### config.mk
export PLATFORM = asap7
export DESIGN_NAME = reg_port_master
export DESIGN_NICKNAME = d
export VERILOG_FILES = /design/src/rtl/reg_port_master.sv
export SDC_FILE = /design/constraint.sdc
export NUM_CORES = 1
export LEC_CHECK = 0
export ABC_AREA = 1
export BUFFER_PORTS_ARGS = -buffer_cell BUFx4_ASAP7_75t_R
export CORE_MARGIN = 1.2
export CORE_UTILIZATION = 46
export CORNER = BC
export DETAILED_ROUTE_END_ITERATION = 12
export GPL_TIMING_DRIVEN = 0
export PLACE_DENSITY = 0.78
export SYNTH_ARGS = -nofsm -noshare
export SYNTH_HDL_FRONTEND = slang
export SYNTH_SLANG_ARGS = --single-unit
### constraint.sdc
# times in ps, capacitances in fF
create_clock -name clk -period 520 [get_ports clk]
set_clock_uncertainty 20 [all_clocks]
set_input_delay 104 -clock clk [delete_from_list [all_inputs] [get_ports clk]]
set_output_delay 104 -clock clk [all_outputs]
set_load 5 [all_outputs]
### src/rtl/reg_port_master.sv
// ---------------------------------------------------------------------------
// reg_port_master
//
// Purpose:
//   Initiator for a single-register write/read port. Upstream commands
//   arrive on a valid/ready handshake. Each command is turned into a
//   one-cycle write (reg_choice = 0) or a two-cycle read sequence
//   (issue + capture). One response per command is returned on a second
//   valid/ready handshake. Only one command is in flight at a time.
//
// Optional feature (compile-time macro):
//   REG_PORT_MASTER_WRITE_VERIFY_EN
//     Defined   : every write is followed by a read-back. rsp_rdata carries
//                 the read-back value. rsp_error flags a mismatch against
//                 the written data.
//     Undefined : write responses carry rsp_rdata = 0 and rsp_error = 0.
//
// Parameters:
//   WIDTH  - data width of the command, register and response buses
//   CNT_W  - width of the completed-transaction counter
//
// Ports:
//   clk        in   clock, all state updates on the rising edge
//   reset      in   asynchronous, active-low reset
//   cmd_valid  in   command present
//   cmd_ready  out  master can accept a command (registered, IDLE only)
//   cmd_write  in   1 = write, 0 = read
//   cmd_wdata  in   write data, sampled on accept
//   rsp_valid  out  response present
//   rsp_ready  in   downstream takes the response
//   rsp_rdata  out  read data (0 for write responses unless verifying)
//   rsp_error  out  write-verify mismatch flag
//   reg_wdata  out  register write port
//   reg_choice out  register choice: 0 = write, 1 = read
//   reg_rdata  in   register read port, updated on edges where choice = 1
//   txn_count  out  completed-response counter, wraps silently
// ---------------------------------------------------------------------------
module reg_port_master #(
    parameter int unsigned WIDTH = 16,
    parameter int unsigned CNT_W = 16
) (
    input  logic             clk,
    input  logic             reset,
    input  logic             cmd_valid,
    output logic             cmd_ready,
    input  logic             cmd_write,
    input  logic [WIDTH-1:0] cmd_wdata,
    output logic             rsp_valid,
    input  logic             rsp_ready,
    output logic [WIDTH-1:0] rsp_rdata,
    output logic             rsp_error,
    output logic [WIDTH-1:0] reg_wdata,
    output logic             reg_choice,
    input  logic [WIDTH-1:0] reg_rdata,
    output logic [CNT_W-1:0] txn_count
);

    typedef enum logic [2:0] {
        IDLE,
        WRITE,
        RD_ISSUE,
        RD_CAPTURE,
        RESP
    } state_t;

    state_t state;

`ifdef REG_PORT_MASTER_WRITE_VERIFY_EN
    // Distinguishes a verifying write from a plain read once both share
    // the RD_ISSUE/RD_CAPTURE path.
    logic is_write;
`endif

    // All outputs are registered. reg_choice is loaded with the value the
    // *next* state needs, so it is already correct during that state's cycle.
    always_ff @(posedge clk or negedge reset) begin
        if (!reset) begin
            state      <= IDLE;
            cmd_ready  <= 1'b0;
            rsp_valid  <= 1'b0;
            rsp_rdata  <= '0;
            rsp_error  <= 1'b0;
            reg_choice <= 1'b1;
            reg_wdata  <= '0;
            txn_count  <= '0;
`ifdef REG_PORT_MASTER_WRITE_VERIFY_EN
            is_write   <= 1'b0;
`endif
        end else begin
            case (state)
                IDLE: begin
                    reg_choice <= 1'b1;
                    if (cmd_valid && cmd_ready) begin
                        cmd_ready <= 1'b0;
`ifdef REG_PORT_MASTER_WRITE_VERIFY_EN
                        is_write  <= cmd_write;
`endif
                        if (cmd_write) begin
                            // reg_wdata doubles as the latched write data;
                            // it is left unchanged by reads.
                            reg_wdata  <= cmd_wdata;
                            reg_choice <= 1'b0;
                            state      <= WRITE;
                        end else begin
                            state <= RD_ISSUE;
                        end
                    end else begin
                        // First edge after reset release raises cmd_ready,
                        // so acceptance can only happen from the second edge.
                        cmd_ready <= 1'b1;
                    end
                end

                WRITE: begin
                    // The register stores reg_wdata at the end of this cycle.
                    reg_choice <= 1'b1;
`ifdef REG_PORT_MASTER_WRITE_VERIFY_EN
                    state <= RD_ISSUE;
`else
                    rsp_rdata <= '0;
                    rsp_error <= 1'b0;
                    rsp_valid <= 1'b1;
                    state     <= RESP;
`endif
                end

                RD_ISSUE: begin
                    // The register drives reg_rdata at the end of this cycle.
                    reg_choice <= 1'b1;
                    state      <= RD_CAPTURE;
                end

                RD_CAPTURE: begin
                    reg_choice <= 1'b1;
                    rsp_rdata  <= reg_rdata;
`ifdef REG_PORT_MASTER_WRITE_VERIFY_EN
                    rsp_error  <= is_write && (reg_rdata != reg_wdata);
`else
                    rsp_error  <= 1'b0;
`endif
                    rsp_valid  <= 1'b1;
                    state      <= RESP;
                end

                RESP: begin
                    // rsp_rdata/rsp_error are untouched here, so they stay
                    // stable for as long as rsp_ready is held low.
                    reg_choice <= 1'b1;
                    if (rsp_ready) begin
                        rsp_valid <= 1'b0;
                        txn_count <= txn_count + 1'b1;
                        cmd_ready <= 1'b1;
                        state     <= IDLE;
                    end
                end

                default: begin
                    state      <= IDLE;
                    reg_choice <= 1'b1;
                    rsp_valid  <= 1'b0;
                    cmd_ready  <= 1'b0;
                end
            endcase
        end
    end

endmodule
# --- Word-level counts from Yosys, hierarchy flattened ---
# Index checks and enable logic that the tools add are counted.
classes:
  eq_ne: 6
  add_sub_neg: 1
  reduce_logical: 11
  n_bitwise: 2
  n_mux: 13
op_table:
  columns: ["cell", "n"]
  rows:
  - ["$pmux W16 S2", 1]
  - ["$add A16 B1 Y16 const B", 1]
  - ["$pmux W3 S4", 1]
  - ["$reduce_and A2 Y1", 4]
  - ["$eq A3 B2 Y1 const B", 2]
  - ["$mux W1", 6]
  - ["$mux W3", 2]
  - ["$pmux W1 S3", 2]
  - ["$ne A2 B2 Y1 const B", 2]
  - ["$reduce_or A2 Y1", 2]
  - ["$eq A3 B1 Y1 const B", 1]
  - ["$eq A3 B3 Y1 const B", 1]
  - ["$logic_not A3 Y1", 1]
  - ["$reduce_and A3 Y1", 1]
  - ["$reduce_or A3 Y1", 1]
  - ["$mux W2", 1]
  - ["$not A1 Y1", 2]
  - ["$reduce_bool A2 Y1", 1]
  - ["$logic_and A1 B1 Y1", 1]
totals:
  inputBits: 37
  output_inout_bits: 52
  elab_cells: 40
  register_bits: 54

# --- Logic depth before layout (Yosys ltp) ---
# Gate-level depths: netlist of run 1.
depth:
  depth_word: 4
  ltp_mapped: 7

# --- Worst setup path before layout of run 1 ---
# OpenSTA, ideal clock, no wires.
synth_timing:
  kind: "input -> register"
  start: "input port rsp_ready"
  end: "register txn_count[4]"
  path_buffers: 0
  stages: 4
  setup_time_ps: 14.7
  slack_ps: 293.5
  t_arrival_ps: 191.7
  path_cell_list: "INVx1 > NOR3x2 > NAND2x2 > XOR2x2"
synth_via:
  elab_chain_len: 1
synth_rtl:
  columns: ["item", "line_no", "text"]
  rows:
  - ["start, declared", "49", "input logic rsp_ready,"]
  - ["$reduce_and A2 Y1 (no source line)", null, null]
  - ["end signal, assigned", "151", "txn_count <= txn_count + 1'b1;"]
  - ["end, declared", "55", "output logic [CNT_W-1:0] txn_count"]
# No other way between the ends.
# A chain may end at the register's enable or synchronous reset.

# --- Worst setup path in the final report of run 1 ---
layout_timing:
  start: "register txn_count[8]"
  end: "output port txn_count[8]"
# No word-level cell between the ends.

==> results of run 1 <==
-- path summary, 6_finish.rpt --
check,end
setup reg to reg,reg_wdata[11]$_DFFE_PN0P_
hold / removal,txn_count[12]$_DFFE_PN0P_
setup / recovery,txn_count[8]
max in group asynchronous,reg_choice$_DFF_PN1_
hold reg to reg,txn_count[12]$_DFFE_PN0P_
min in group asynchronous,rsp_rdata[11]$_DFFE_PN0P_
-- registers in the layout, summed over array words and instances (netlist names) --
| register | cells |
|---|---|
| reg_wdata | 16 |
| rsp_rdata | 16 |
| txn_count | 16 |
| state | 3 |
| cmd_ready | 1 |
| reg_choice | 1 |
| rsp_valid | 1 |
-- logic make-up after synthesis --
| kind of cell | count (synthesis) | synth area share, % |
|---|---|---|
| XOR/XNOR | 9 | 3.77 |
| flip-flops | 54 | 52.4 |
| AND/OR/NAND/NOR | 82 | 22.2 |
| AO/OA/AOI/OAI | 44 | 12.4 |
| other | 2 | 0.224 |
| buffers and inverters | 69 | 9.03 |
-- synthesized netlist by cell type --
| cell type | count |
|---|---|
| AND2x2_ASAP7_75t_R | 4 |
| AND3x1_ASAP7_75t_R | 18 |
| AND4x1_ASAP7_75t_R | 1 |
| AO21x1_ASAP7_75t_R | 12 |
| AO21x2_ASAP7_75t_R | 9 |
| AO22x1_ASAP7_75t_R | 16 |
| AOI21x1_ASAP7_75t_R | 3 |
| BUFx2_ASAP7_75t_R | 3 |
| BUFx3_ASAP7_75t_R | 3 |
| BUFx4f_ASAP7_75t_R | 2 |
| BUFx6f_ASAP7_75t_R | 1 |
| DFFASRHQNx1_ASAP7_75t_R | 54 |
| INVx1_ASAP7_75t_R | 58 |
| INVx2_ASAP7_75t_R | 1 |
| INVx3_ASAP7_75t_R | 1 |
| NAND2x1_ASAP7_75t_R | 16 |
| NAND2x2_ASAP7_75t_R | 7 |
| NAND3x1_ASAP7_75t_R | 3 |
| NOR2x1_ASAP7_75t_R | 21 |
| NOR2x2_ASAP7_75t_R | 5 |
| NOR3x1_ASAP7_75t_R | 5 |
| NOR3x2_ASAP7_75t_R | 1 |
| OA21x2_ASAP7_75t_R | 4 |
| OR2x2_ASAP7_75t_R | 1 |
| TIEHIx1_ASAP7_75t_R | 1 |
| TIELOx1_ASAP7_75t_R | 1 |
| XOR2x1_ASAP7_75t_R | 2 |
| XOR2x2_ASAP7_75t_R | 7 |
-- routing by layer --
| metal | up-vias | track usage (%) | part of all wire, % |
|---|---|---|---|
| M7 | - | 0 | 0 |
| M6 | 0 | 0 | 0 |
| M5 | 0 | 2.06 | 4.8 |
| M4 | 49 | 3.47 | 9.8 |
| M3 | 136 | 12.8 | 47 |
| M2 | 1409 | 14.1 | 38 |
| M1 | 1032 | - | - |
-- area by class of cell --
| type | instances | area (um^2) | area share [%] |
|---|---|---|---|
| multi-input combinational | 135 | 15.0 | 28.2 |
| tap | 66 | 1.92 | 3.63 |
| tie | 55 | 2.41 | 4.54 |
| timing repair buffer | 87 | 8.88 | 16.7 |
| inverter | 60 | 2.67 | 5.03 |
| sequential | 54 | 20.5 | 38.6 |
| clock inverter | 1 | 0.0875 | 0.165 |
| clock buffer | 7 | 0.773 | 1.46 |
| buffer | 9 | 0.860 | 1.62 |
-- layout by cell type, fill, tap and decap left out --
| cell type | netlist | final |
|---|---|---|
| TIELOx1_ASAP7_75t_R | 1 | 1 |
| INVx3_ASAP7_75t_R | 1 | 1 |
| NAND2x1_ASAP7_75t_R | 16 | 16 |
| XOR2x1_ASAP7_75t_R | 2 | 2 |
| OR2x2_ASAP7_75t_R | 1 | 1 |
| BUFx4f_ASAP7_75t_R | 2 | 2 |
| AND3x1_ASAP7_75t_R | 18 | 18 |
| OA21x2_ASAP7_75t_R | 4 | 4 |
| INVx4_ASAP7_75t_R | 0 | 1 |
| AO21x1_ASAP7_75t_R | 12 | 12 |
| NAND2x2_ASAP7_75t_R | 7 | 7 |
| BUFx3_ASAP7_75t_R | 3 | 3 |
| XOR2x2_ASAP7_75t_R | 7 | 7 |
| DFFASRHQNx1_ASAP7_75t_R | 54 | 54 |
| NOR2x2_ASAP7_75t_R | 5 | 5 |
| BUFx6f_ASAP7_75t_R | 1 | 1 |
| INVx2_ASAP7_75t_R | 1 | 1 |
| BUFx12_ASAP7_75t_R | 0 | 1 |
| NAND3x1_ASAP7_75t_R | 3 | 3 |
| AO21x2_ASAP7_75t_R | 9 | 9 |
| BUFx4_ASAP7_75t_R | 0 | 87 |
| NOR3x1_ASAP7_75t_R | 5 | 5 |
| AND4x1_ASAP7_75t_R | 1 | 1 |
| AOI21x1_ASAP7_75t_R | 3 | 3 |
| NOR3x2_ASAP7_75t_R | 1 | 1 |
| BUFx8_ASAP7_75t_R | 0 | 1 |
| AND2x2_ASAP7_75t_R | 4 | 4 |
| INVx1_ASAP7_75t_R | 58 | 58 |
| AO22x1_ASAP7_75t_R | 16 | 16 |
| BUFx2_ASAP7_75t_R | 3 | 8 |
| TIEHIx1_ASAP7_75t_R | 1 | 54 |
| NOR2x1_ASAP7_75t_R | 21 | 21 |
-- power breakdown --
group | switching (W) | internal, W | total (W)
Sequential | 0.0000381 | 0.000229 | 0.000267
Combinational | 0.000243 | 0.000194 | 0.000437
Clock | 0.0000494 | 0.0000364 | 0.0000858
-- worst max-delay path, cell delays in order (launching register included) --
cell                     delay [ps]
DFFASRHQNx1_ASAP7_75t_R          44
BUFx2_ASAP7_75t_R                22
INVx1_ASAP7_75t_R                13
BUFx4_ASAP7_75t_R                24
-- metrics by stage --
step	cell area, um^2	setup slack (ps)
6_report	53.0	249
3_3_place_gp	52.2	265
3_5_place_dp	52.2	265
4_1_cts	53.0	247
2_1_floorplan	41.4	294
5_1_grt	53.0	242
==> results.md, run 1 <==
- Wire length on M2: 273 um
- GR Util All Layers: 6.60%
- Worst slew pin tran: 97.2 ps
- Critical path class: register to output pin
- DRC violations left: 0
- LEAKAGE: 26.7 nW
- Boundary pin count: 89
- Register-to-Register Path Depth: 5
- Clock tree from TritonCTS: done
- Number of storage elements in the synthesis netlist: 54
- Number of buffers added for setup after CTS: 0
- Antenna-violating nets left: 0
- Quantity of hold-fixing buffers added after cts: 0
- Synth area leader: DFFASRHQNx1_ASAP7_75t_R
- Final estimated routing congestion in global placement: 0.546
- Final-layout fill cell count: around 440
- Hold Slack: 26.8 ps
- Max Clock Freq: 3690 MHz
- Biggest area contributors in the synthesized netlist: DFFASRHQNx1_ASAP7_75t_R (52%), INVx1_ASAP7_75t_R (6.5%), AO22x1_ASAP7_75t_R (5.4%), NOR2x1_ASAP7_75t_R (4.7%), AND3x1_ASAP7_75t_R (4.0%)
- Clock root buffer: BUFx2_ASAP7_75t_R
- Post-CTS sizing: 0
- Gate Count Post-Synth: 260
- Startpoint type of the worst setup path: register
- Share of cells above drive strength 1: a little over a third
- Depth of the CTS H-tree: 2
- Max_cap viols: 0
- Worst ir drop on vdd: 3.57 mV
- Routed WL: about 720 um
- Layout-stage area growth over the synthesis result: 35.8%
- Critical Path Source: txn_count[8]$_DFFE_PN0P_
- Average cell area after synthesis: 0.150 um^2
- Share of the clock period used by the worst path after layout: a little over half
- Clock latency reported for the late side of the worst-skew pair: 43 ps
- Chip Height: 11.6 um
- Vias after detailed routing: 2,626
- Final cell count without fillers: 474
- Run status: finished clean
- Hold path startpoint: txn_count[12]$_DFFE_PN0P_
- Crit Reg-Reg Startpoint: state[1]$_DFFE_PN0P_
- Via count of the first global-routing pass: around 2.6k
- Normalized max-slew margin: 69.6%
- Average vias per placed instance: 5.54
- Finish-stage setup viols: 0
- Path type of the worst min-delay path: register to register
- Final setup TNS: 0 ps
- Bufs on Longest Clock Path: 2
- Final Max Tran Viols: 0
- Largest net degree at the start of global routing: 55
- Post-Syn Area: 39.1 um^2
- Sequential share of the synthesized area: 52.4%
- Total power of the final layout: 0.000790 W
- Synth warn: 1
- Number of antenna repair diodes: 0
- Largest fanout of any net on the critical path: 5
- First-pass GRT wire length: 1180 um
- Horizontal die dimension: 11.6 um
- Worst setup EP type: output pin
- Number of buffers added by the clock tree synthesis step: 5
- HPWL Detailed: 576 um
- Unrepaired setup endpoints after global routing: no
- Final #Nets: 444
- Worst EP arrival: 147 ps
- Routed len/inst: 1.53 um
- Fin util: 65.2%
- Cell row count: 33
- Number of optimization iterations in the first detailed-route pass: 4
- Remaining Overflow, GRT: 0
- Cell Pwr Density: ~15,000 nW/um^2
- Shortest clock period the worst path allows after layout: between 200 and 300 ps
- Initial drt markers: 70
- M3 Routed Length: 343 um
- Number of different library cells in the post-synthesis netlist: 28
- Required time at the endpoint of the critical path: between 300 and 400 ps
- Cells on Worst Hold Path: 1
- Clock transition at the registers of the reported paths: around 36 ps
- Placed cell count: 466
- Effective utilization at floorplan: 48.0%
- Final hold viol count: 0
- Number of sinks driven by the clock tree: 54
- Area of the die: 135 um^2
- Synth top area share: between 50% and 60%
- Worst R2R Setup Slack: 310 ps
- M4 layer wire length in the routed design: roughly 71 um
- Port Buffer Count: 87
- Core region area: 81.3 um^2
Power figures use the tool's default switching activity.
==> inputs of run 2 (changes only) <==
Clock period 520 ps to 260 ps, I/O delays scaled along.
==> results.md, run 2 (same netlist as run 1, synthesis figures left out) <==
- Run status: finished clean
- Slowest cell on crit path: DFFASRHQNx1_ASAP7_75t_R
- Capture point of the worst reg-to-reg path: reg_wdata[11]$_DFFE_PN0P_
- Finish-stage setup viols: 0 (unchanged)
- Clock root buffer: BUFx2_ASAP7_75t_R
- Max Clock Freq: between 4000 and 5000 MHz
- Effective utilization at floorplan: 48.0% (unchanged)
- Final setup TNS: 0 ps (unchanged)
- Final hold viol count: 0 (unchanged)
- Final estimated routing congestion in global placement: 0.546 (unchanged)
- Depth of the CTS H-tree: 2 (unchanged)
- Hold path startpoint: reg_rdata[9]
- Share of the clock period used by the worst path after layout: 84.3%
- First-pass GRT wire length: 1180 um (unchanged)
- Shortest clock period the worst path allows after layout: 219 ps
- Final #Nets: 458 (+3.2%)
- Routed WL: 745 um (+3.0%)
- Worst slew pin tran: 118 ps (+20.3 ps)
- Number of antenna repair diodes: 0 (unchanged)
- Worst ir drop on vdd: 7.15 mV (+100%)
- Fin util: 66.5% (+1.3 points)
- Path type of the worst min-delay path: input port to register
- Via count of the first global-routing pass: 2,612 (unchanged)
- GR Util All Layers: 6.60% (unchanged)
- LEAKAGE: 27.3 nW (+2.3%)
- Area of the die: 135 um^2 (unchanged)
- Routed len/inst: 1.53 um (about the same)
- Max_cap viols: 0 (unchanged)
- Ordered list of cells on the worst path: BUFx2 > INVx1 > BUFx4
- Required time at the endpoint of the critical path: 188 ps (-208 ps)
- Worst hold endpoint: rsp_rdata[9]$_DFFE_PN0P_
- Unrepaired setup endpoints after global routing: no
- Initial drt markers: 66 (-5.7%)
- Cell area after layout: 54.1 um^2 (+1.9%)
- Cell Pwr Density: 29,300 nW/um^2 (+97%)
- HPWL Detailed: 576 um (unchanged)
- Largest fanout of any net on the critical path: 5 (unchanged)
- Worst setup EP type: output pin
- Chip Height: 11.6 um (unchanged)
- Critical path class: register to output pin
- Number of sinks driven by the clock tree: 54 (unchanged)
- Register-to-Register Path Depth: 5 (unchanged)
- Port Buffer Count: 87 (unchanged)
- Normalized max-slew margin: 63.3% (-6.3 points)
- Post-placement cell area: 52.2 um^2 (unchanged)
- Horizontal die dimension: 11.6 um (unchanged)
- Cell row count: 33 (unchanged)
- Top Registers: reg_wdata x16, rsp_rdata x16, txn_count x16
- Placed cell count: 466 (unchanged)
- Largest net degree at the start of global routing: 55 (unchanged)
- Number of optimization iterations in the first detailed-route pass: 4 (unchanged)
- Final cell count without fillers: 488 (+3.0%)
- Boundary pin count: 89 (unchanged)
- Clock transition at the registers of the reported paths: 36 ps (about the same)
- Cells on Worst Hold Path: 2 (+1)
- Vias after detailed routing: 2,699 (+2.8%)
- Worst EP arrival: 147 ps (about the same)
- Core region area: 81.3 um^2 (unchanged)
- Clock tree from TritonCTS: done
- Commonest non-fill, non-tap cell in the layout: BUFx4_ASAP7_75t_R
- Number of buffers added by the clock tree synthesis step: 5 (unchanged)
- Share of cells above drive strength 1: 37.4% (+2.1 points)
- Final-layout fill cell count: 424 (-3.0%)
- Final Max Tran Viols: 0 (unchanged)
- Bufs on Longest Clock Path: 2 (unchanged)
- Clock latency reported for the late side of the worst-skew pair: 42 ps (about the same)
- Average vias per placed instance: 5.53 (-0.17%)
- DRC violations left: 0 (unchanged)
- Highest-count cells in the layout ignoring fill and taps: BUFx4_ASAP7_75t_R (87), INVx1_ASAP7_75t_R (58), DFFASRHQNx1_ASAP7_75t_R (54), TIEHIx1_ASAP7_75t_R (54), BUFx2_ASAP7_75t_R (22)
- Antenna-violating nets left: 0 (unchanged)
- Startpoint type of the worst setup path: register
- Crit Reg-Reg Startpoint: state[1]$_DFFE_PN0P_
- Layout-stage area growth over the synthesis result: 38.4%
- Critical path's largest stage delay: 44 ps (about the same)
- Remaining Overflow, GRT: 0 (unchanged)
- Worst R2R Setup Slack: 50 ps (-260 ps)
[run 2: changes by cell type in the layout (fill, tap and decap cells not counted)]
cell / previous run / this run
BUFx2_ASAP7_75t_R: 8 / 22
[run 2: repair_timing]
item	CTS	global route
setup buffers	0	0
hold buffers	0	14
setup endpoints to repair	0	0
resized for setup	0	0
hold endpoints to repair	0	14
[run 2: worst max path at each step]
stage,slack [ps],cells after the start,start,end
4_1_cts,39,3,txn_count[8]$_DFFE_PN0P_,txn_count[8]
5_1_grt,34,3,txn_count[8]$_DFFE_PN0P_,txn_count[8]
3_3_place_gp,56,6,state[1]$_DFFE_PN0P_,txn_count[8]$_DFFE_PN0P_
2_1_floorplan,65,6,state[1]$_DFFE_PN0P_,txn_count[8]$_DFFE_PN0P_
3_5_place_dp,55,6,state[1]$_DFFE_PN0P_,txn_count[8]$_DFFE_PN0P_
6_report,41,3,txn_count[8]$_DFFE_PN0P_,txn_count[8]
[run 2: power by group]
| part | total [W] | internal [W] | switching (W) | leakage [nW] |
|---|---|---|---|---|
| Combinational | 0.000880 | 0.000392 | 0.000489 | 20.6 |
| Sequential | 0.000534 | 0.000458 | 0.0000763 | 6.07 |
| Clock | 0.000172 | 0.0000729 | 0.0000993 | 0.663 |
| Total | 0.00159 | 0.000922 | 0.000664 | 27.3 |
[run 2: final cells by class]
type	count	area, um^2	share of cell area, %
buffer	9	0.860	1.59
clock buffer	7	0.773	1.43
clock inverter	1	0.0875	0.162
inverter	60	2.67	4.94
multi-input combinational	135	15.0	27.7
sequential	54	20.5	37.9
tap	66	1.92	3.56
tie	55	2.41	4.45
timing repair buffer	101	9.90	18.3
[run 2: metal layers]
metal	vias up	GRT usage (%)	wire (um)
M4	49	3.47	71
M7	-	0	0
M3	146	12.8	356
M2	1444	14.1	280
M1	1060	-	-
M5	0	2.06	37
M6	0	0	0
[run 2: critical path: cells and delay by family (launching register included)]
family | cells | cell delay [ps]
flip-flops | 1 | 44
buffers and inverters | 3 | 59
[run 2: metrics by stage]
| stage | hold WS (ps) | worst slack (ps) | total power [W] |
|---|---|---|---|
| 3_5_place_dp | 25.9 | 55.1 | 0.00142 |
| 2_1_floorplan | 6.21 | 65.4 | 0.00114 |
| 5_1_grt | -0.0769 | 33.9 | 0.00164 |
| 3_3_place_gp | 25.0 | 56.5 | 0.00142 |
| 6_report | 2.34 | 40.7 | 0.00159 |
| 4_1_cts | 1.81 | 39.0 | 0.00159 |
==> inputs of run 3 (changes only) <==
Clock period 260 ps to 210 ps, I/O delays scaled along.
==> results.md, run 3 (same netlist as run 1, synthesis figures left out) <==
- Worst setup EP type: output pin
- Horizontal die dimension: 11.6 um (unchanged)
- Chip Height: 11.6 um (unchanged)
- Clock latency reported for the late side of the worst-skew pair: 43 ps (about the same)
- Path type of the worst min-delay path: input port to asynchronous set/reset pin
- Capture point of the worst reg-to-reg path: reg_wdata[11]$_DFFE_PN0P_
- Cell row count: 33 (unchanged)
- Fin util: 69.2% (+2.7 points)
- Bufs on Longest Clock Path: 2 (unchanged)
- Worst EP arrival: 141 ps (-6 ps)
- Highest routed layer: M5
- Post-placement cell area: 52.2 um^2 (unchanged)
- Violated checks: negative hold slack
- M3 Routed Length: 368 um (+3.4%)
- Shortest clock period the worst path allows after layout: 203 ps
- Vias after detailed routing: 2,833 (+5.0%)
- Final estimated routing congestion in global placement: 0.546 (unchanged)
- Number of optimization iterations in the first detailed-route pass: 2 (-2)
- Final setup TNS: 0 ps (unchanged)
- Final #Nets: 484 (+5.7%)
- Critical path class: register to output pin
- Final-layout fill cell count: 421 (-0.71%)
- Commonest non-fill, non-tap cell in the layout: BUFx4_ASAP7_75t_R
- Via count of the first global-routing pass: 2,656 (+1.7%)
- Max_cap viols: 0 (unchanged)
- Number of buffers added by the clock tree synthesis step: 5 (unchanged)
- Routed WL: 777 um (+4.3%)
- Hold Slack: -1.90 ps (-4.24 ps)
- Number of sinks driven by the clock tree: 54 (unchanged)
- Clock transition at the registers of the reported paths: 36 ps (about the same)
- Area of the die: 135 um^2 (unchanged)
- Routed len/inst: 1.51 um (-0.98%)
- Area used by multi-input combinational logic: 15.0 um^2 (unchanged)
- Unrepaired setup endpoints after global routing: no
- Clock tree from TritonCTS: done
- Highest-count cells in the layout ignoring fill and taps: BUFx4_ASAP7_75t_R (87), INVx1_ASAP7_75t_R (57), DFFASRHQNx1_ASAP7_75t_R (54), TIEHIx1_ASAP7_75t_R (54), BUFx2_ASAP7_75t_R (33)
- Normalized max-slew margin: 67.2% (+3.9 points)
- Effective utilization at floorplan: 48.0% (unchanged)
- DRC violations left: 0 (unchanged)
- Largest net degree at the start of global routing: 55 (unchanged)
- Finish-stage setup viols: 0 (unchanged)
- Required time at the endpoint of the critical path: 148 ps (-40 ps)
- Antenna-violating nets left: 0 (unchanged)
- Sequential cell area: 20.5 um^2 (unchanged)
- Cell area after layout: 56.2 um^2 (+4.0%)
- Initial drt markers: 45 (-32%)
- Port Buffer Count: 87 (unchanged)
- First-pass GRT wire length: 1230 um (+4.6%)
- Layout-stage area growth over the synthesis result: 44.0%
- Remaining Overflow, GRT: 0 (unchanged)
- Depth of the CTS H-tree: 2 (unchanged)
- Register-to-Register Path Depth: 5 (unchanged)
- Largest fanout of any net on the critical path: 3 (-2)
- Share of cells above drive strength 1: 41.3% (+3.9 points)
- Cell Pwr Density: 35,700 nW/um^2 (+22%)
- Startpoint type of the worst setup path: register
- LEAKAGE: 29.4 nW (+7.7%)
- M4 layer wire length in the routed design: 70 um (-1.4%)
- Number of antenna repair diodes: 0 (unchanged)
- Worst slew pin tran: 105 ps (-12.5 ps)
- Final Max Tran Viols: 0 (unchanged)
- Run status: complete, but fails checks
- Crit Reg-Reg Startpoint: state[1]$_DFFE_PN0P_
- Total power of the final layout: 0.00201 W (+27%)
- Final hold viol count: 1 (+1)
- Worst ir drop on vdd: 9.01 mV (+26%)
- Share of the clock period used by the worst path after layout: 96.7%
- GR Util All Layers: 6.90% (+0.30 points)
- Wire length on M2: 298 um (+6.4%)
- Clock root buffer: BUFx2_ASAP7_75t_R
- Average vias per placed instance: 5.51 (-0.34%)
- Boundary pin count: 89 (unchanged)
- Core region area: 81.3 um^2 (unchanged)
- HPWL Detailed: 576 um (unchanged)
- Max Clock Freq: 4920 MHz
- Worst R2R Setup Slack: 9 ps (-42 ps)
- Top Registers: reg_wdata x16, rsp_rdata x16, txn_count x16
## run 3: cell types whose count changed in the layout (fill, tap and decap cells not counted), sizes merged
cell  delta
BUF     +26
## run 3: cell type report
class / instances / share of cell area, %
Sequential cell: 54 / 36.4
Tie cell: 55 / 4.28
Clock buffer: 7 / 1.37
Clock inverter: 1 / 0.156
Multi-Input combinational cell: 135 / 26.6
Timing Repair Buffer: 127 / 21.4
Inverter: 60 / 4.77
Tap cell: 66 / 3.42
Buffer: 9 / 1.56
## run 3: through the flow
step                      setup slack (ps)  cells
final                                 6.91    514
after global routing                  1.50    514
after CTS                            0.199    492
after detailed placement              5.10    466
after global placement                6.47    466
after floorplan                       15.4    313
## run 3: timing repair
item                                    4_1_cts  5_1_grt
setup buffers                                 0       14
endpoints found under the setup margin        1       31
hold endpoints to repair                     70        8
gates resized for setup                       1        1
hold buffers                                 18        8
## run 3: critical path: stages, from the launching register on
cell	delay (ps)
DFFASRHQNx1_ASAP7_75t_R	52
INVx1_ASAP7_75t_R	19
BUFx4_ASAP7_75t_R	26
## run 3: how the worst max path moves through the flow
stage / end / slack, ps / from / cells past startpoint
after CTS: txn_count[9]$_DFFE_PN0P_ / 0.2 / state[1]$_DFFE_PN0P_ / 6
after global routing: reg_wdata[8]$_DFFE_PN0P_ / 1 / state[1]$_DFFE_PN0P_ / 5
after floorplan: txn_count[8]$_DFFE_PN0P_ / 15 / state[1]$_DFFE_PN0P_ / 6
after detailed placement: txn_count[8]$_DFFE_PN0P_ / 5 / state[1]$_DFFE_PN0P_ / 6
final: txn_count[13] / 7 / txn_count[13]$_DFFE_PN0P_ / 2
after global placement: txn_count[8]$_DFFE_PN0P_ / 6 / state[1]$_DFFE_PN0P_ / 6
## run 3: per-layer routing
metal / global-route usage (%) / up-vias
M4: 3.44 / 49
M3: 13.4 / 158
M6: 0 / 0
M5: 2.06 / 0
M7: 0 / -
M1: - / 1112
M2: 15.0 / 1514
## run 3: power by group
part	leakage, nW	switching [W]	internal (W)
logic	22.7	0.000627	0.000516
clock network	0.663	0.000125	0.0000903
registers	6.07	0.0000826	0.000567
total	29.4	0.000835	0.00117
